## config.mk

```make
export PLATFORM = ihp-sg13g2
export DESIGN_NAME = id
export DESIGN_NICKNAME = d
export VERILOG_FILES = /design/src/rtl/id.sv
export SDC_FILE = /design/constraint.sdc
export NUM_CORES = 1
export LEC_CHECK = 0
export ABC_AREA = 1
export CAP_MARGIN = 25
export CORE_MARGIN = 35
export CORE_UTILIZATION = 59
export DETAILED_ROUTE_END_ITERATION = 8
export DONT_BUFFER_PORTS = 1
export GPL_TIMING_DRIVEN = 0
export PLACE_DENSITY = 0.74
export SETUP_SLACK_MARGIN = 0.2
export SLEW_MARGIN = 40
export SYNTH_ARGS = -nofsm -noshare
export SYNTH_HDL_FRONTEND = slang
export SYNTH_SLANG_ARGS = --single-unit
```

## constraint.sdc

```tcl
create_clock -name vclk -period 0.9
set_input_delay 0.09 -clock vclk [all_inputs]
set_output_delay 0.09 -clock vclk [all_outputs]
set_load 0.05 [all_outputs]
```

## src/rtl/id.sv

```systemverilog
// RV32I decode stage: register addresses, ALU operand selection, inst/PC forwarding.
// Define ID_OUT_REG_EN to register every output (1-cycle latency, async active-low reset).
module id (
    input  logic        clk,
    input  logic        rst_n,
    input  logic [31:0] inst_i,
    input  logic [31:0] inst_addr_i,
    input  logic [31:0] reg1_rdata_i,
    input  logic [31:0] reg2_rdata_i,
    output logic [31:0] op1_o,
    output logic [31:0] op2_o,
    output logic [31:0] inst_o,
    output logic [31:0] inst_addr_o,
    output logic [4:0]  reg1_raddr_o,
    output logic [4:0]  reg2_raddr_o,
    output logic [4:0]  reg_waddr_o,
    output logic        illegal_o
);

    localparam logic [6:0] OPC_OP_IMM = 7'b0010011;
    localparam logic [6:0] OPC_OP     = 7'b0110011;
    localparam logic [6:0] OPC_LOAD   = 7'b0000011;
    localparam logic [6:0] OPC_STORE  = 7'b0100011;
    localparam logic [6:0] OPC_BRANCH = 7'b1100011;
    localparam logic [6:0] OPC_LUI    = 7'b0110111;
    localparam logic [6:0] OPC_AUIPC  = 7'b0010111;
    localparam logic [6:0] OPC_JAL    = 7'b1101111;
    localparam logic [6:0] OPC_JALR   = 7'b1100111;
    localparam logic [31:0] INST_NOP  = 32'h0000_0013;
    localparam logic [31:0] LINK_INC  = 32'h0000_0004;

    logic [6:0]         opcode;
    logic [4:0]         rd;
    logic [4:0]         rs1;
    logic [4:0]         rs2;
    logic [2:0]         funct3;
    logic signed [31:0] imm_i;
    logic signed [31:0] imm_s;
    logic [31:0]        imm_u;

    assign opcode = inst_i[6:0];
    assign rd     = inst_i[11:7];
    assign funct3 = inst_i[14:12];
    assign rs1    = inst_i[19:15];
    assign rs2    = inst_i[24:20];
    assign imm_i  = {{20{inst_i[31]}}, inst_i[31:20]};
    assign imm_s  = {{20{inst_i[31]}}, inst_i[31:25], inst_i[11:7]};
    assign imm_u  = {inst_i[31:12], 12'b0};

    logic [31:0] op1_p0;
    logic [31:0] op2_p0;
    logic [4:0]  ra1_p0;
    logic [4:0]  ra2_p0;
    logic [4:0]  wa_p0;
    logic        ill_p0;

    // Stage p0: combinational decode
    always_comb begin
        op1_p0 = '0;
        op2_p0 = '0;
        ra1_p0 = '0;
        ra2_p0 = '0;
        wa_p0  = '0;
        ill_p0 = 1'b0;
        case (opcode)
            OPC_OP_IMM: begin
                ra1_p0 = rs1;
                wa_p0  = rd;
                op1_p0 = reg1_rdata_i;
                // Shift amount is zero-extended; EX looks at funct7 in inst_o for SRAI.
                if (funct3 == 3'b001 || funct3 == 3'b101)
                    op2_p0 = {27'b0, inst_i[24:20]};
                else
                    op2_p0 = imm_i;
            end
            OPC_OP: begin
                ra1_p0 = rs1;
                ra2_p0 = rs2;
                wa_p0  = rd;
                op1_p0 = reg1_rdata_i;
                op2_p0 = reg2_rdata_i;
            end
            OPC_LOAD: begin
                ra1_p0 = rs1;
                wa_p0  = rd;
                op1_p0 = reg1_rdata_i;
                op2_p0 = imm_i;
            end
            OPC_STORE: begin
                ra1_p0 = rs1;
                ra2_p0 = rs2;
                op1_p0 = reg1_rdata_i;
                op2_p0 = imm_s;
            end
            OPC_BRANCH: begin
                ra1_p0 = rs1;
                ra2_p0 = rs2;
                op1_p0 = reg1_rdata_i;
                op2_p0 = reg2_rdata_i;
            end
            OPC_LUI: begin
                wa_p0  = rd;
                op1_p0 = imm_u;
            end
            OPC_AUIPC: begin
                wa_p0  = rd;
                op1_p0 = inst_addr_i;
                op2_p0 = imm_u;
            end
            OPC_JAL: begin
                wa_p0  = rd;
                op1_p0 = inst_addr_i;
                op2_p0 = LINK_INC;
            end
            OPC_JALR: begin
                ra1_p0 = rs1;
                wa_p0  = rd;
                op1_p0 = inst_addr_i;
                op2_p0 = LINK_INC;
            end
            default: ill_p0 = 1'b1;
        endcase
    end

`ifdef ID_OUT_REG_EN
    // Stage p1: registered outputs, NOP bubble while in reset
    always_ff @(posedge clk or negedge rst_n) begin
        if (!rst_n) begin
            op1_o        <= '0;
            op2_o        <= '0;
            inst_o       <= INST_NOP;
            inst_addr_o  <= '0;
            reg1_raddr_o <= '0;
            reg2_raddr_o <= '0;
            reg_waddr_o  <= '0;
            illegal_o    <= 1'b0;
        end else begin
            op1_o        <= op1_p0;
            op2_o        <= op2_p0;
            inst_o       <= inst_i;
            inst_addr_o  <= inst_addr_i;
            reg1_raddr_o <= ra1_p0;
            reg2_raddr_o <= ra2_p0;
            reg_waddr_o  <= wa_p0;
            illegal_o    <= ill_p0;
        end
    end
`else
    logic unused_clk_rst;
    assign unused_clk_rst = &{1'b0, clk, rst_n};

    assign op1_o        = op1_p0;
    assign op2_o        = op2_p0;
    assign inst_o       = inst_i;
    assign inst_addr_o  = inst_addr_i;
    assign reg1_raddr_o = ra1_p0;
    assign reg2_raddr_o = ra2_p0;
    assign reg_waddr_o  = wa_p0;
    assign illegal_o    = ill_p0;
`endif

endmodule

```

==> impl_results.md, run 1 <==
- Status: stopped before the end
- Halt Stage: clock tree synthesis
- Err: [ERROR DPL-0038] Utilization greater than 100%, impossible to legalize
- Post_cts resized: 130
- I/O pin count: roughly 270
- Gate count after technology mapping: 411
- Post-DP HPWL: approximately 17000 um
- Synth area leaders: nand2_1 (29%), nor2_1 (21%), buf_1 (16%)
- Largest area contributor in the netlist: nand2_1
- Post-CTS Setup Inserts: 43
- Site Rows: 18
- IO buf count: 0
- Initial Util: 0.6411
- Synth top area share: 0.2896
- Sequential-to-total area share from yosys stat: 0
- Post-synth cell types: 18
- Mapped Avg Cell Area: 7.743 um2
- Hold_buf cts: 0
- Die height: roughly 140 um
- Cell area after synthesis: ~3200 um2
- GPL Wtd Cong: between 0.6 and 0.7
- Placed cell areas: between 3000 and 4000 um2
- Ys Warns: 0
- Die Span X: approximately 140 um
- Synthesized Nets: about 540
-- cell families after synthesis --
family,share of synthesized area
AO/OA/AOI/OAI,0.01710
buffers and inverters,0.2531
AND/OR/NAND/NOR,0.7298
-- through the flow --
stage	hold WS, ns	worst slack (ns)	instances	TNS (ns)
2_1_floorplan	0.3045	0.03381	411	0
3_3_place_gp	0.3153	-0.1156	411	-4.948
3_5_place_dp	0.3157	-0.3475	426	-15.88
-- synth_stat cells --
| cell type | count |
|---|---|
| a21oi_1 | 5 |
| buf_1 | 69 |
| buf_2 | 6 |
| buf_4 | 3 |
| buf_8 | 2 |
| inv_1 | 24 |
| inv_2 | 4 |
| nand2_1 | 127 |
| nand2_2 | 5 |
| nand2b_1 | 3 |
| nand3_1 | 20 |
| nand4_1 | 1 |
| nor2_1 | 90 |
| nor2_2 | 2 |
| nor2b_1 | 46 |
| nor3_1 | 2 |
| nor3_2 | 1 |
| o21ai_1 | 1 |
==> inputs of run 2 (changes only) <==
--- a/config.mk
+++ b/config.mk
@@ -7,13 +7,12 @@
 export LEC_CHECK = 0
 export ABC_AREA = 1
 export CAP_MARGIN = 25
-export CORE_MARGIN = 35
-export CORE_UTILIZATION = 59
+export CORE_AREA = 35 35 126 129
 export DETAILED_ROUTE_END_ITERATION = 8
+export DIE_AREA = 0 0 161 164
 export DONT_BUFFER_PORTS = 1
 export GPL_TIMING_DRIVEN = 0
-export PLACE_DENSITY = 0.74
-export SETUP_SLACK_MARGIN = 0.2
+export PLACE_DENSITY_LB_ADDON = 0.15
 export SLEW_MARGIN = 40
 export SYNTH_ARGS = -nofsm -noshare
 export SYNTH_HDL_FRONTEND = slang
==> run 2 against run 1 <==
Net effect: the flow now finishes, with violations (setup timing); synthesized cell count did not move; area after synthesis is the same.
==> impl_results.md, run 2 <==
- Net Sw Power: between 500 and 600 uW
- Final setup fails: 79
- Clkbuf count: 0
- Startpoint Class: input pin
- # diodes: 0
- Worst min-delay path class: input pin to output port
- Pint: a little over 200 uW
- Fin crit share: 1.145
- IO buf count: 0 (unchanged)
- Initial DRC count: 224
- Total track usage: 0.09020
- Vias in the first global route: roughly 2500
- Post-DP HPWL: 16880 um (was 16540 um)
- Slew margin rel.: 0.7979
- Peak supply drop: 0.003230 V
- Mapped Avg Cell Area: 7.743 um2 (unchanged)
- I/O pin count: 274 (unchanged)
- Failing checks: setup timing
- Combinational gate power: 735 uW
- Gate count after technology mapping: 411 (unchanged)
- Grt ovf: 0
- Global-route wire length before repair: 24760 um
- Switching Share: 0.7214
- Synth area leaders: nand2_1 (29%), nor2_1 (21%), buf_1 (16%) (unchanged)
- Pwr top: combinational cells
- Post-synth top cells: nand2_1 (127), nor2_1 (90), buf_1 (69) (unchanged)
- DR WL/cell: around 42 um
- Status: finished, violations left (was stopped before the end)
- GPL Wtd Cong: 0.6332 (was 0.6841)
- Placed cell areas: 3435 um2 (was 3778 um2)
- ANT nets after route: 0
- Final WL: 19530 um
- Flop pwr share: 0
- Layout cell share with drive strength beyond 1: 0.5336
- Slew Viols, Final: 0
- Total core area: 8230 um2
- Slew @ Worst Pin: 0.5069 ns
- First drt pass iteration count: 4
- Area delta synth->final: 58.49%
- Metal4 wire len: between 200 and 300 um
- Die Span X: 161 um (was 143.4 um)
- Ys Warns: 0 (unchanged)
- MaxCap Viol Count: 0
- P_seq: 0 uW
- Most common cell after layout, fill and taps aside: nand2_2
- Site Rows: 24 (was 18)
- Critical Path End Type: output port
- Hold_buf cts: 0 (unchanged)
- Die height: 164 um (was 143.4 um)
- Most frequent cells in the layout: nand2_2 (113), buf_1 (80), nor2_1 (48)
- RSZ-0062 raised after global routing: true
- Vias/cell: 5.584
- Post-Layout Cell Count: roughly 460
- CP max FO: 8
- Largest area contributor in the netlist: nand2_1 (unchanged)
- Metal3 WL: 8476 um
- Final Util: 0.6129
- Critical Path AT: between 0.9 and 1 ns
- Layout Nets: slightly below 600
- Routed length on Metal2: 10760 um
- Vias: approximately 2600
- Drc violations: 0
- Post-route cell area: about 5000 um2
- Initial Util: 0.3867 (was 0.6411)
- Endpoints failing hold: 0
- Seq. cell area: 0 um2
- Final min period: slightly above 1 ns
- Sequential-to-total area share from yosys stat: 0 (unchanged)
- Maximum clock frequency: between 0.9 and 1 GHz
- Fin worst setup slack: -0.1304 ns
- Setup CP Type: input pin to output port
- Die area: roughly 26000 um2
- Synth top area share: 0.2896 (unchanged)
- Top layer used by detailed routing: Metal4
- Power Total: between 700 and 800 uW
- Pwr dens: about 150 nW/um2
- Cell area after synthesis: 3182 um2 (unchanged)
- Seq_cells: 0
- Combinational share of power: 1.000
- Initial antenna violation count: 0
- Largest net degree at the start of global routing: 9
- Filler Cell Count: between 400 and 500
- Post-synth cell types: 18 (unchanged)
- Top-count cell post-synth: nand2_1 (unchanged)
- Pre-CTS WS: -0.3721 ns (was -0.3475 ns)
- Cell count after placement: 426 (unchanged)
- Max-fanout violation count: 0
- WP data required: approximately 0.8 ns
- Tap cells: 0
- Synthesized Nets: 541 (unchanged)
- LEAKAGE: approximately 250 nW
## run 2: path summary, 6_finish.rpt
kind	from	to	slack (ns)	cells past startpoint
max	inst_i[1]	reg2_raddr_o[1]	-0.13	7
min	inst_i[8]	reg_waddr_o[1]	0.31	1
## run 2: timing repair
| action | CTS | global route |
|---|---|---|
| pin swaps | 56 | 50 |
| setup endpoints to repair | 80 | 80 |
| setup buffers | 29 | 10 |
| gates resized for setup | 170 | 81 |
## run 2: per-stage QoR
| step | TNS, ns | hold WS, ns |
|---|---|---|
| 2_1_floorplan | -0.4434 | 0.3045 |
| 5_1_grt | -11.99 | 0.3165 |
| 3_3_place_gp | -10.61 | 0.3161 |
| 3_5_place_dp | -19.61 | 0.3149 |
| 6_report | -7.112 | 0.3132 |
| 4_1_cts | -5.382 | 0.3152 |
## run 2: cells by family (layout without fill, tap and decap cells)
| kind of cell | Yosys count | after routing | share of synthesized area |
|---|---|---|---|
| and+or+nand+nor | 297 | 297 | 0.7298 |
| buffers and inverters | 108 | 158 | 0.2531 |
| AOI/OAI and AO/OA | 6 | 6 | 0.01710 |
## run 2: cell type report
type / count / area, um2 / area share
multi-input cells: 303 / 3050 / 0.6047
repair buffers: 53 / 1067 / 0.2115
plain buffers: 77 / 725.8 / 0.1439
inverters: 28 / 201.4 / 0.03993
## run 2: power by group through the flow
stage | Sequential (mW) | Combinational, mW | Clock (mW)
after global placement | 0 | 0.628 | 0
after floorplan | 0 | 0.551 | 0
after global routing | 0 | 0.765 | 0
after CTS | 0 | 0.707 | 0
after detailed placement | 0 | 0.632 | 0
## run 2: per-layer routing
| layer | vias to the layer above | track usage |
|---|---|---|
| Metal1 | 1265 | - |
| Metal2 | 1250 | 0.2260 |
| Metal3 | 59 | 0.1435 |
| Metal4 | 0 | 0.0008511 |
| Metal5 | - | 0 |
## run 2: worst max-delay path, cell delays in order
cell and delay [ns]:
nand2_2 0.07, nor2_2 0.18, nand2_2 0.15, buf_8 0.11, inv_8 0.03, nor2_2 0.06
nor2_2 0.24
Power figures use the tool's default switching activity.
==> inputs of run 3 (changes only) <==
--- a/config.mk
+++ b/config.mk
@@ -12,7 +12,7 @@
 export DIE_AREA = 0 0 161 164
 export DONT_BUFFER_PORTS = 1
 export GPL_TIMING_DRIVEN = 0
-export PLACE_DENSITY_LB_ADDON = 0.15
+export PLACE_DENSITY = 0.62
 export SLEW_MARGIN = 40
 export SYNTH_ARGS = -nofsm -noshare
 export SYNTH_HDL_FRONTEND = slang
==> run 3 against run 2 <==
Net effect: the run still ends with setup timing unresolved; clock-buffer cell count did not move; critical path depth up 2; combinational power is 0.7% lower; routed wire length up 0.66%; critical path type unchanged; non-clock buffer count fell by 3; hold slack got worse by 0.00066 ns; highest routed layer is now Metal5; flip-flop and latch count did not move; setup slack gained 0.012 ns; cell area is 2.7% lower; total power decreased by 0.65%.
==> impl_results.md, run 3 (same netlist as run 2, synthesis figures left out) <==
- Area delta synth->final: 54.22% (was 58.49%)
- Critical Path AT: 0.93 ns (was 0.94 ns)
- Final min period: 1.018 ns (was 1.030 ns)
- Status: finished, violations left (unchanged)
- IO buf count: 0 (unchanged)
- Net Sw Power: 527.0 uW (was 530.5 uW)
- Vias/cell: 5.633 (was 5.584)
- Metal2 Use GR: 0.2100 (was 0.2260)
- Die Span X: 161 um (unchanged)
- GRT busiest layer: Metal2 (unchanged)
- Hold path startpoint: inst_i[7] (was inst_i[8])
- Hold EP: reg_waddr_o[0] (was reg_waddr_o[1])
- Pwr top: combinational cells (unchanged)
- Worst min-delay path class: input pin to output port (unchanged)
- WP data required: 0.81 ns (about the same)
- Pint: 203.3 uW (was 204.6 uW)
- Initial antenna violation count: 0 (unchanged)
- MaxCap Viol Count: 0 (unchanged)
- Metal4 wire len: 519 um (was 287 um)
- I/O pin count: 274 (unchanged)
- Global-route wire length before repair: 25080 um (was 24760 um)
- Most frequent cells in the layout: nand2_2 (96), buf_1 (81), nor2_1 (61) (was nand2_2 (113), buf_1 (80), nor2_1 (48))
- DR WL/cell: 42.91 um (was 42.36 um)
- Critical Path End Type: output port (unchanged)
- Metal4 global-route usage: 0 (was 0.0008511)
- Layout cell share with drive strength beyond 1: 0.4563 (was 0.5336)
- Routed length on Metal2: 9742 um (was 10760 um)
- Total core area: 8230 um2 (unchanged)
- Post-route cell area: 4908 um2 (was 5044 um2)
- First drt pass iteration count: 4 (unchanged)
- Seq_cells: 0 (unchanged)
- Layout Nets: 590 (was 593)
- Maximum clock frequency: 0.9820 GHz (was 0.9705 GHz)
- GRT Metal3 Usage: 0.1595 (was 0.1435)
- Tap cells: 0 (unchanged)
- Final setup fails: 80 (was 79)
- Drc violations: 0 (unchanged)
- ANT nets after route: 0 (unchanged)
- GPL Wtd Cong: 0.6617 (was 0.6332)
- Combinational gate power: 730 uW (was 735 uW)
- CP max FO: 8 (unchanged)
- Seq. cell area: 0 um2 (unchanged)
- Switching Share: 0.7214 (about the same)
- P_seq: 0 uW
- Fin crit share: 1.131 (was 1.145)
- Initial DRC count: 205 (was 224)
- Hold_buf cts: 0 (unchanged)
- Most common cell after layout, fill and taps aside: nand2_2 (unchanged)
- Worst Hold Depth: 1 (unchanged)
- Failing checks: setup timing (unchanged)
- Pwr dens: 148.9 nW/um2 (was 145.8 nW/um2)
- LEAKAGE: 257.8 nW (was 248.3 nW)
- Metal3 WL: 9385 um (was 8476 um)
- Site Rows: 24 (unchanged)
- Total track usage: 0.09105 (was 0.09020)
- Final WL: 19660 um (was 19530 um)
- Pre-CTS WS: -0.4042 ns (was -0.3721 ns)
- # diodes: 0 (unchanged)
- Vias in the first global route: 2578 (was 2545)
- Die area: 26400 um2 (unchanged)
- Endpoints failing hold: 0 (unchanged)
- Filler Cell Count: 480 (was 494)
- Combinational share of power: 1.000 (about the same)
- Slew Viols, Final: 0 (unchanged)
- Setup CP Type: input pin to output port (unchanged)
- Grt ovf: 0 (unchanged)
- Initial Util: 0.3867 (unchanged)
- Max-fanout violation count: 0 (unchanged)
- Slew margin rel.: 0.8020 (was 0.7979)
- Clkbuf count: 0 (unchanged)
- Fin worst setup slack: -0.1183 ns (was -0.1304 ns)
- Startpoint Class: input pin (unchanged)
- Post-DP HPWL: 17170 um (was 16880 um)
- Peak supply drop: 0.001149 V (was 0.003230 V)
- Die height: 164 um (unchanged)
- Flop pwr share: 0 (about the same)
- Slew @ Worst Pin: 0.4964 ns (was 0.5069 ns)
- Largest net degree at the start of global routing: 9 (unchanged)
- Placed cell areas: 3435 um2 (unchanged)
- RSZ-0062 raised after global routing: true (unchanged)
- Vias: 2580 (was 2574)
## run 3: what timing repair did
action / 4_1_cts / 5_1_grt
resized for setup: 162 / 49
setup buffers: 27 / 6
setup endpoints to repair: 80 / 80
pin swaps: 57 / 39
cloned: 0 / 0
## run 3: power groups by stage
stage                     Clock, mW  Combinational, mW  Sequential, mW
after floorplan                   0              0.551               0
after global placement            0              0.627               0
after detailed placement          0              0.633               0
after CTS                         0              0.708               0
after global routing              0              0.759               0
## run 3: worst max path at each step
stage / slack (ns) / depth (start not counted) / endpoint / startpoint
final: -0.12 / 9 / op1_o[24] / inst_i[0]
after global routing: -0.19 / 8 / op2_o[20] / inst_i[0]
after CTS: -0.11 / 7 / reg1_raddr_o[2] / inst_i[1]
after detailed placement: -0.40 / 7 / reg2_raddr_o[2] / inst_i[4]
after global placement: -0.39 / 7 / reg2_raddr_o[2] / inst_i[4]
after floorplan: -0.09 / 7 / reg2_raddr_o[0] / inst_i[2]
## run 3: worst max-delay path, cell delays in order
cell	delay, ns
nand2_2	0.06
nor3_2	0.15
nand2_2	0.10
nand2_2	0.11
buf_8	0.11
buf_16	0.07
buf_16	0.07
nand2_2	0.05
nand2_2	0.12
## run 3: final cells by class
class | count | area [um2] | area share
inverter | 28 | 190.5 | 0.03882
timing repair buffer | 48 | 983.4 | 0.2004
multi-input combinational | 303 | 2927 | 0.5963
buffer | 79 | 807.4 | 0.1645
## run 3: metal layers
metal,share of wire,vias up
Metal5,0.00041,-
Metal3,0.48,89
Metal1,-,1261
Metal2,0.50,1228
Metal4,0.026,2
## run 3: stage by stage
step           std cells  TNS (ns)  hold WS (ns)    util  total power, mW
3_5_place_dp         426    -20.20        0.3165  0.4173           0.6326
3_3_place_gp         411    -10.90        0.3166  0.4041           0.6272
6_report             458    -6.904        0.3125  0.5963           0.7306
2_1_floorplan        411   -0.4434        0.3045       -           0.5513
5_1_grt              458    -12.54        0.3166  0.5963           0.7594
4_1_cts              452    -5.780        0.3168  0.5540           0.7079
==> inputs of run 4 (changes only) <==
--- a/config.mk
+++ b/config.mk
@@ -12,7 +12,7 @@
 export DIE_AREA = 0 0 161 164
 export DONT_BUFFER_PORTS = 1
 export GPL_TIMING_DRIVEN = 0
-export PLACE_DENSITY = 0.62
+export PLACE_DENSITY = 0.52
 export SLEW_MARGIN = 40
 export SYNTH_ARGS = -nofsm -noshare
 export SYNTH_HDL_FRONTEND = slang
==> run 4 against run 3 <==
Net effect: the run still ends with setup timing unresolved; combinational power fell by 1%; die area stayed put; critical path depth down 1; setup slack got worse by 0.019 ns; critical path type unchanged; critical endpoint is now op2_o[4]; largest power group unchanged; highest routed layer is now Metal4.
==> impl_results.md, run 4 (same netlist as run 2, synthesis figures left out) <==
- Combinational gate power: 722 uW (was 730 uW)
- Switching Share: 0.7232 (was 0.7214)
- P_seq: 0 uW
- Combinational share of power: 1.000 (about the same)
- Grt ovf: 0 (unchanged)
- I/O pin count: 274 (unchanged)
- Crit path from: inst_i[0] (unchanged)
- Initial DRC count: 166 (was 205)
- Seq. cell area: 0 um2 (unchanged)
- Placed cell areas: 3435 um2 (unchanged)
- Site Rows: 24 (unchanged)
- Metal4 wire len: 179 um (was 519 um)
- Status: finished, violations left (unchanged)
- Most frequent CP cell: nand2_2 (unchanged)
- Vias/cell: 5.323 (was 5.633)
- Die height: 164 um (unchanged)
- Hold path startpoint: inst_i[10] (was inst_i[7])
- Endpoints failing hold: 0 (unchanged)
- Metal3 WL: 8756 um (was 9385 um)
- Area delta synth->final: 53.25% (was 54.22%)
- Most frequent cells in the layout: nand2_2 (110), buf_1 (84), nor2_1 (62) (was nand2_2 (96), buf_1 (81), nor2_1 (61))
- Vias in the first global route: 2457 (was 2578)
- Total core area: 8230 um2 (unchanged)
- Buf/Inv on CP: 2 (was 3)
- Slew margin rel.: 0.7986 (was 0.8020)
- Slew Viols, Final: 0 (unchanged)
- Global-route wire length before repair: 23750 um (was 25080 um)
- Largest net degree at the start of global routing: 9 (unchanged)
- Flop pwr share: 0 (about the same)
- RSZ-0062 raised after global routing: true (unchanged)
- Hold Worst Slack: 0.3101 ns (was 0.3125 ns)
- Initial antenna violation count: 0 (unchanged)
- Crit-path leading delay family: simple AND/OR/NAND/NOR gates (unchanged)
- Post-route cell area: 4877 um2 (was 4908 um2)
- Die area: 26400 um2 (unchanged)
- MaxCap Viol Count: 0 (unchanged)
- Final setup fails: 79 (was 80)
- LEAKAGE: 248.9 nW (was 257.8 nW)
- Net Sw Power: 521.9 uW (was 527.0 uW)
- Most common cell after layout, fill and taps aside: nand2_2 (unchanged)
- Crit path largest cell delay: 0.20 ns (was 0.15 ns)
- Maximum clock frequency: 0.9639 GHz (was 0.9820 GHz)
- Pre-CTS WS: -0.3662 ns (was -0.4042 ns)
- Critical Path End Type: output port (unchanged)
- Hold_buf cts: 0 (unchanged)
- Slew @ Worst Pin: 0.5051 ns (was 0.4964 ns)
- Pwr dens: 148.0 nW/um2 (was 148.9 nW/um2)
- Clkbuf count: 0 (unchanged)
- First drt pass iteration count: 4 (unchanged)
- CP max FO: 7 (was 8)
- Critical Path AT: 0.95 ns (was 0.93 ns)
- Startpoint Class: input pin (unchanged)
- Fin crit share: 1.153 (was 1.131)
- Die Span X: 161 um (unchanged)
- WP data required: 0.81 ns (about the same)
- CP max-delay cell: nand3_1 (was nor3_2)
- Vias: 2454 (was 2580)
- CP Cell Sequence: nand2_2 > nor2_2 > buf_2 > nand2_2 > nor2_2 > buf_2 > nand2_2 > nand3_1 (was nand2_2 > nor3_2 > nand2_2 > nand2_2 > buf_8 > buf_16 > buf_16 > nand2_2 > nand2_2)
- Final min period: 1.037 ns (was 1.018 ns)
- Tap cells: 0 (unchanged)
- Peak supply drop: 0.003764 V (was 0.001149 V)
- Pint: 199.5 uW (was 203.3 uW)
- DR WL/cell: 40.94 um (was 42.91 um)
- Layout cell share with drive strength beyond 1: 0.4794 (was 0.4563)
- Pwr top: combinational cells (unchanged)
- # diodes: 0 (unchanged)
- Failing checks: setup timing (unchanged)
- Worst min-delay path class: input pin to output port (unchanged)
- Total track usage: 0.08685 (was 0.09105)
- Drc violations: 0 (unchanged)
- Fin worst setup slack: -0.1375 ns (was -0.1183 ns)
- Max-fanout violation count: 0 (unchanged)
- Post-DP HPWL: 16740 um (was 17170 um)
- Final WL: 18870 um (was 19660 um)
- Layout Nets: 593 (was 590)
- Initial Util: 0.3867 (unchanged)
- Seq_cells: 0 (unchanged)
- ANT nets after route: 0 (unchanged)
- IO buf count: 0 (unchanged)
- Top layer used by detailed routing: Metal4 (was Metal5)
- Routed length on Metal2: 9938 um (was 9742 um)
- GPL Wtd Cong: 0.6358 (was 0.6617)
- Setup CP Type: input pin to output port (unchanged)
run 4: changes by cell type in the layout (fill, tap and decap cells not counted), sizes merged:
| cell | before | now |
|---|---|---|
| buf | 127 | 130 |
run 4: power groups by stage:
stage	combinational, mW	sequential (mW)	clock, mW
after global routing	0.754	0	0
after detailed placement	0.633	0	0
after CTS	0.694	0	0
after global placement	0.629	0	0
after floorplan	0.551	0	0
run 4: repair_timing:
item,4_1_cts,5_1_grt
setup buffers,25,14
gates resized for setup,141,73
cloned,0,0
pin swaps,42,42
endpoints found under the setup margin,80,80
run 4: worst paths after layout:
kind	to	slack, ns	cells after the start
min	reg_waddr_o[3]	0.31	1
max	op2_o[4]	-0.14	8
run 4: layout make-up:
class,instances,area [um2]
fill,523,3353
multi-input combinational,303,2970
timing repair buffer,52,952.6
buffer,78,763.9
inverter,28,190.5
run 4: routing by layer:
metal,vias up,global-route usage
Metal3,46,0.1479
Metal1,1264,-
Metal2,1144,0.2058
Metal4,0,0
Metal5,-,0
run 4: through the flow:
stage	instances	power (mW)	util	TNS, ns
after floorplan	411	0.5513	-	-0.4434
after global placement	411	0.6294	0.4041	-10.50
after detailed placement	426	0.6333	0.4173	-19.75
after CTS	448	0.6936	0.5309	-4.854
after global routing	461	0.7540	0.5926	-11.48
final	461	0.7217	0.5926	-6.612
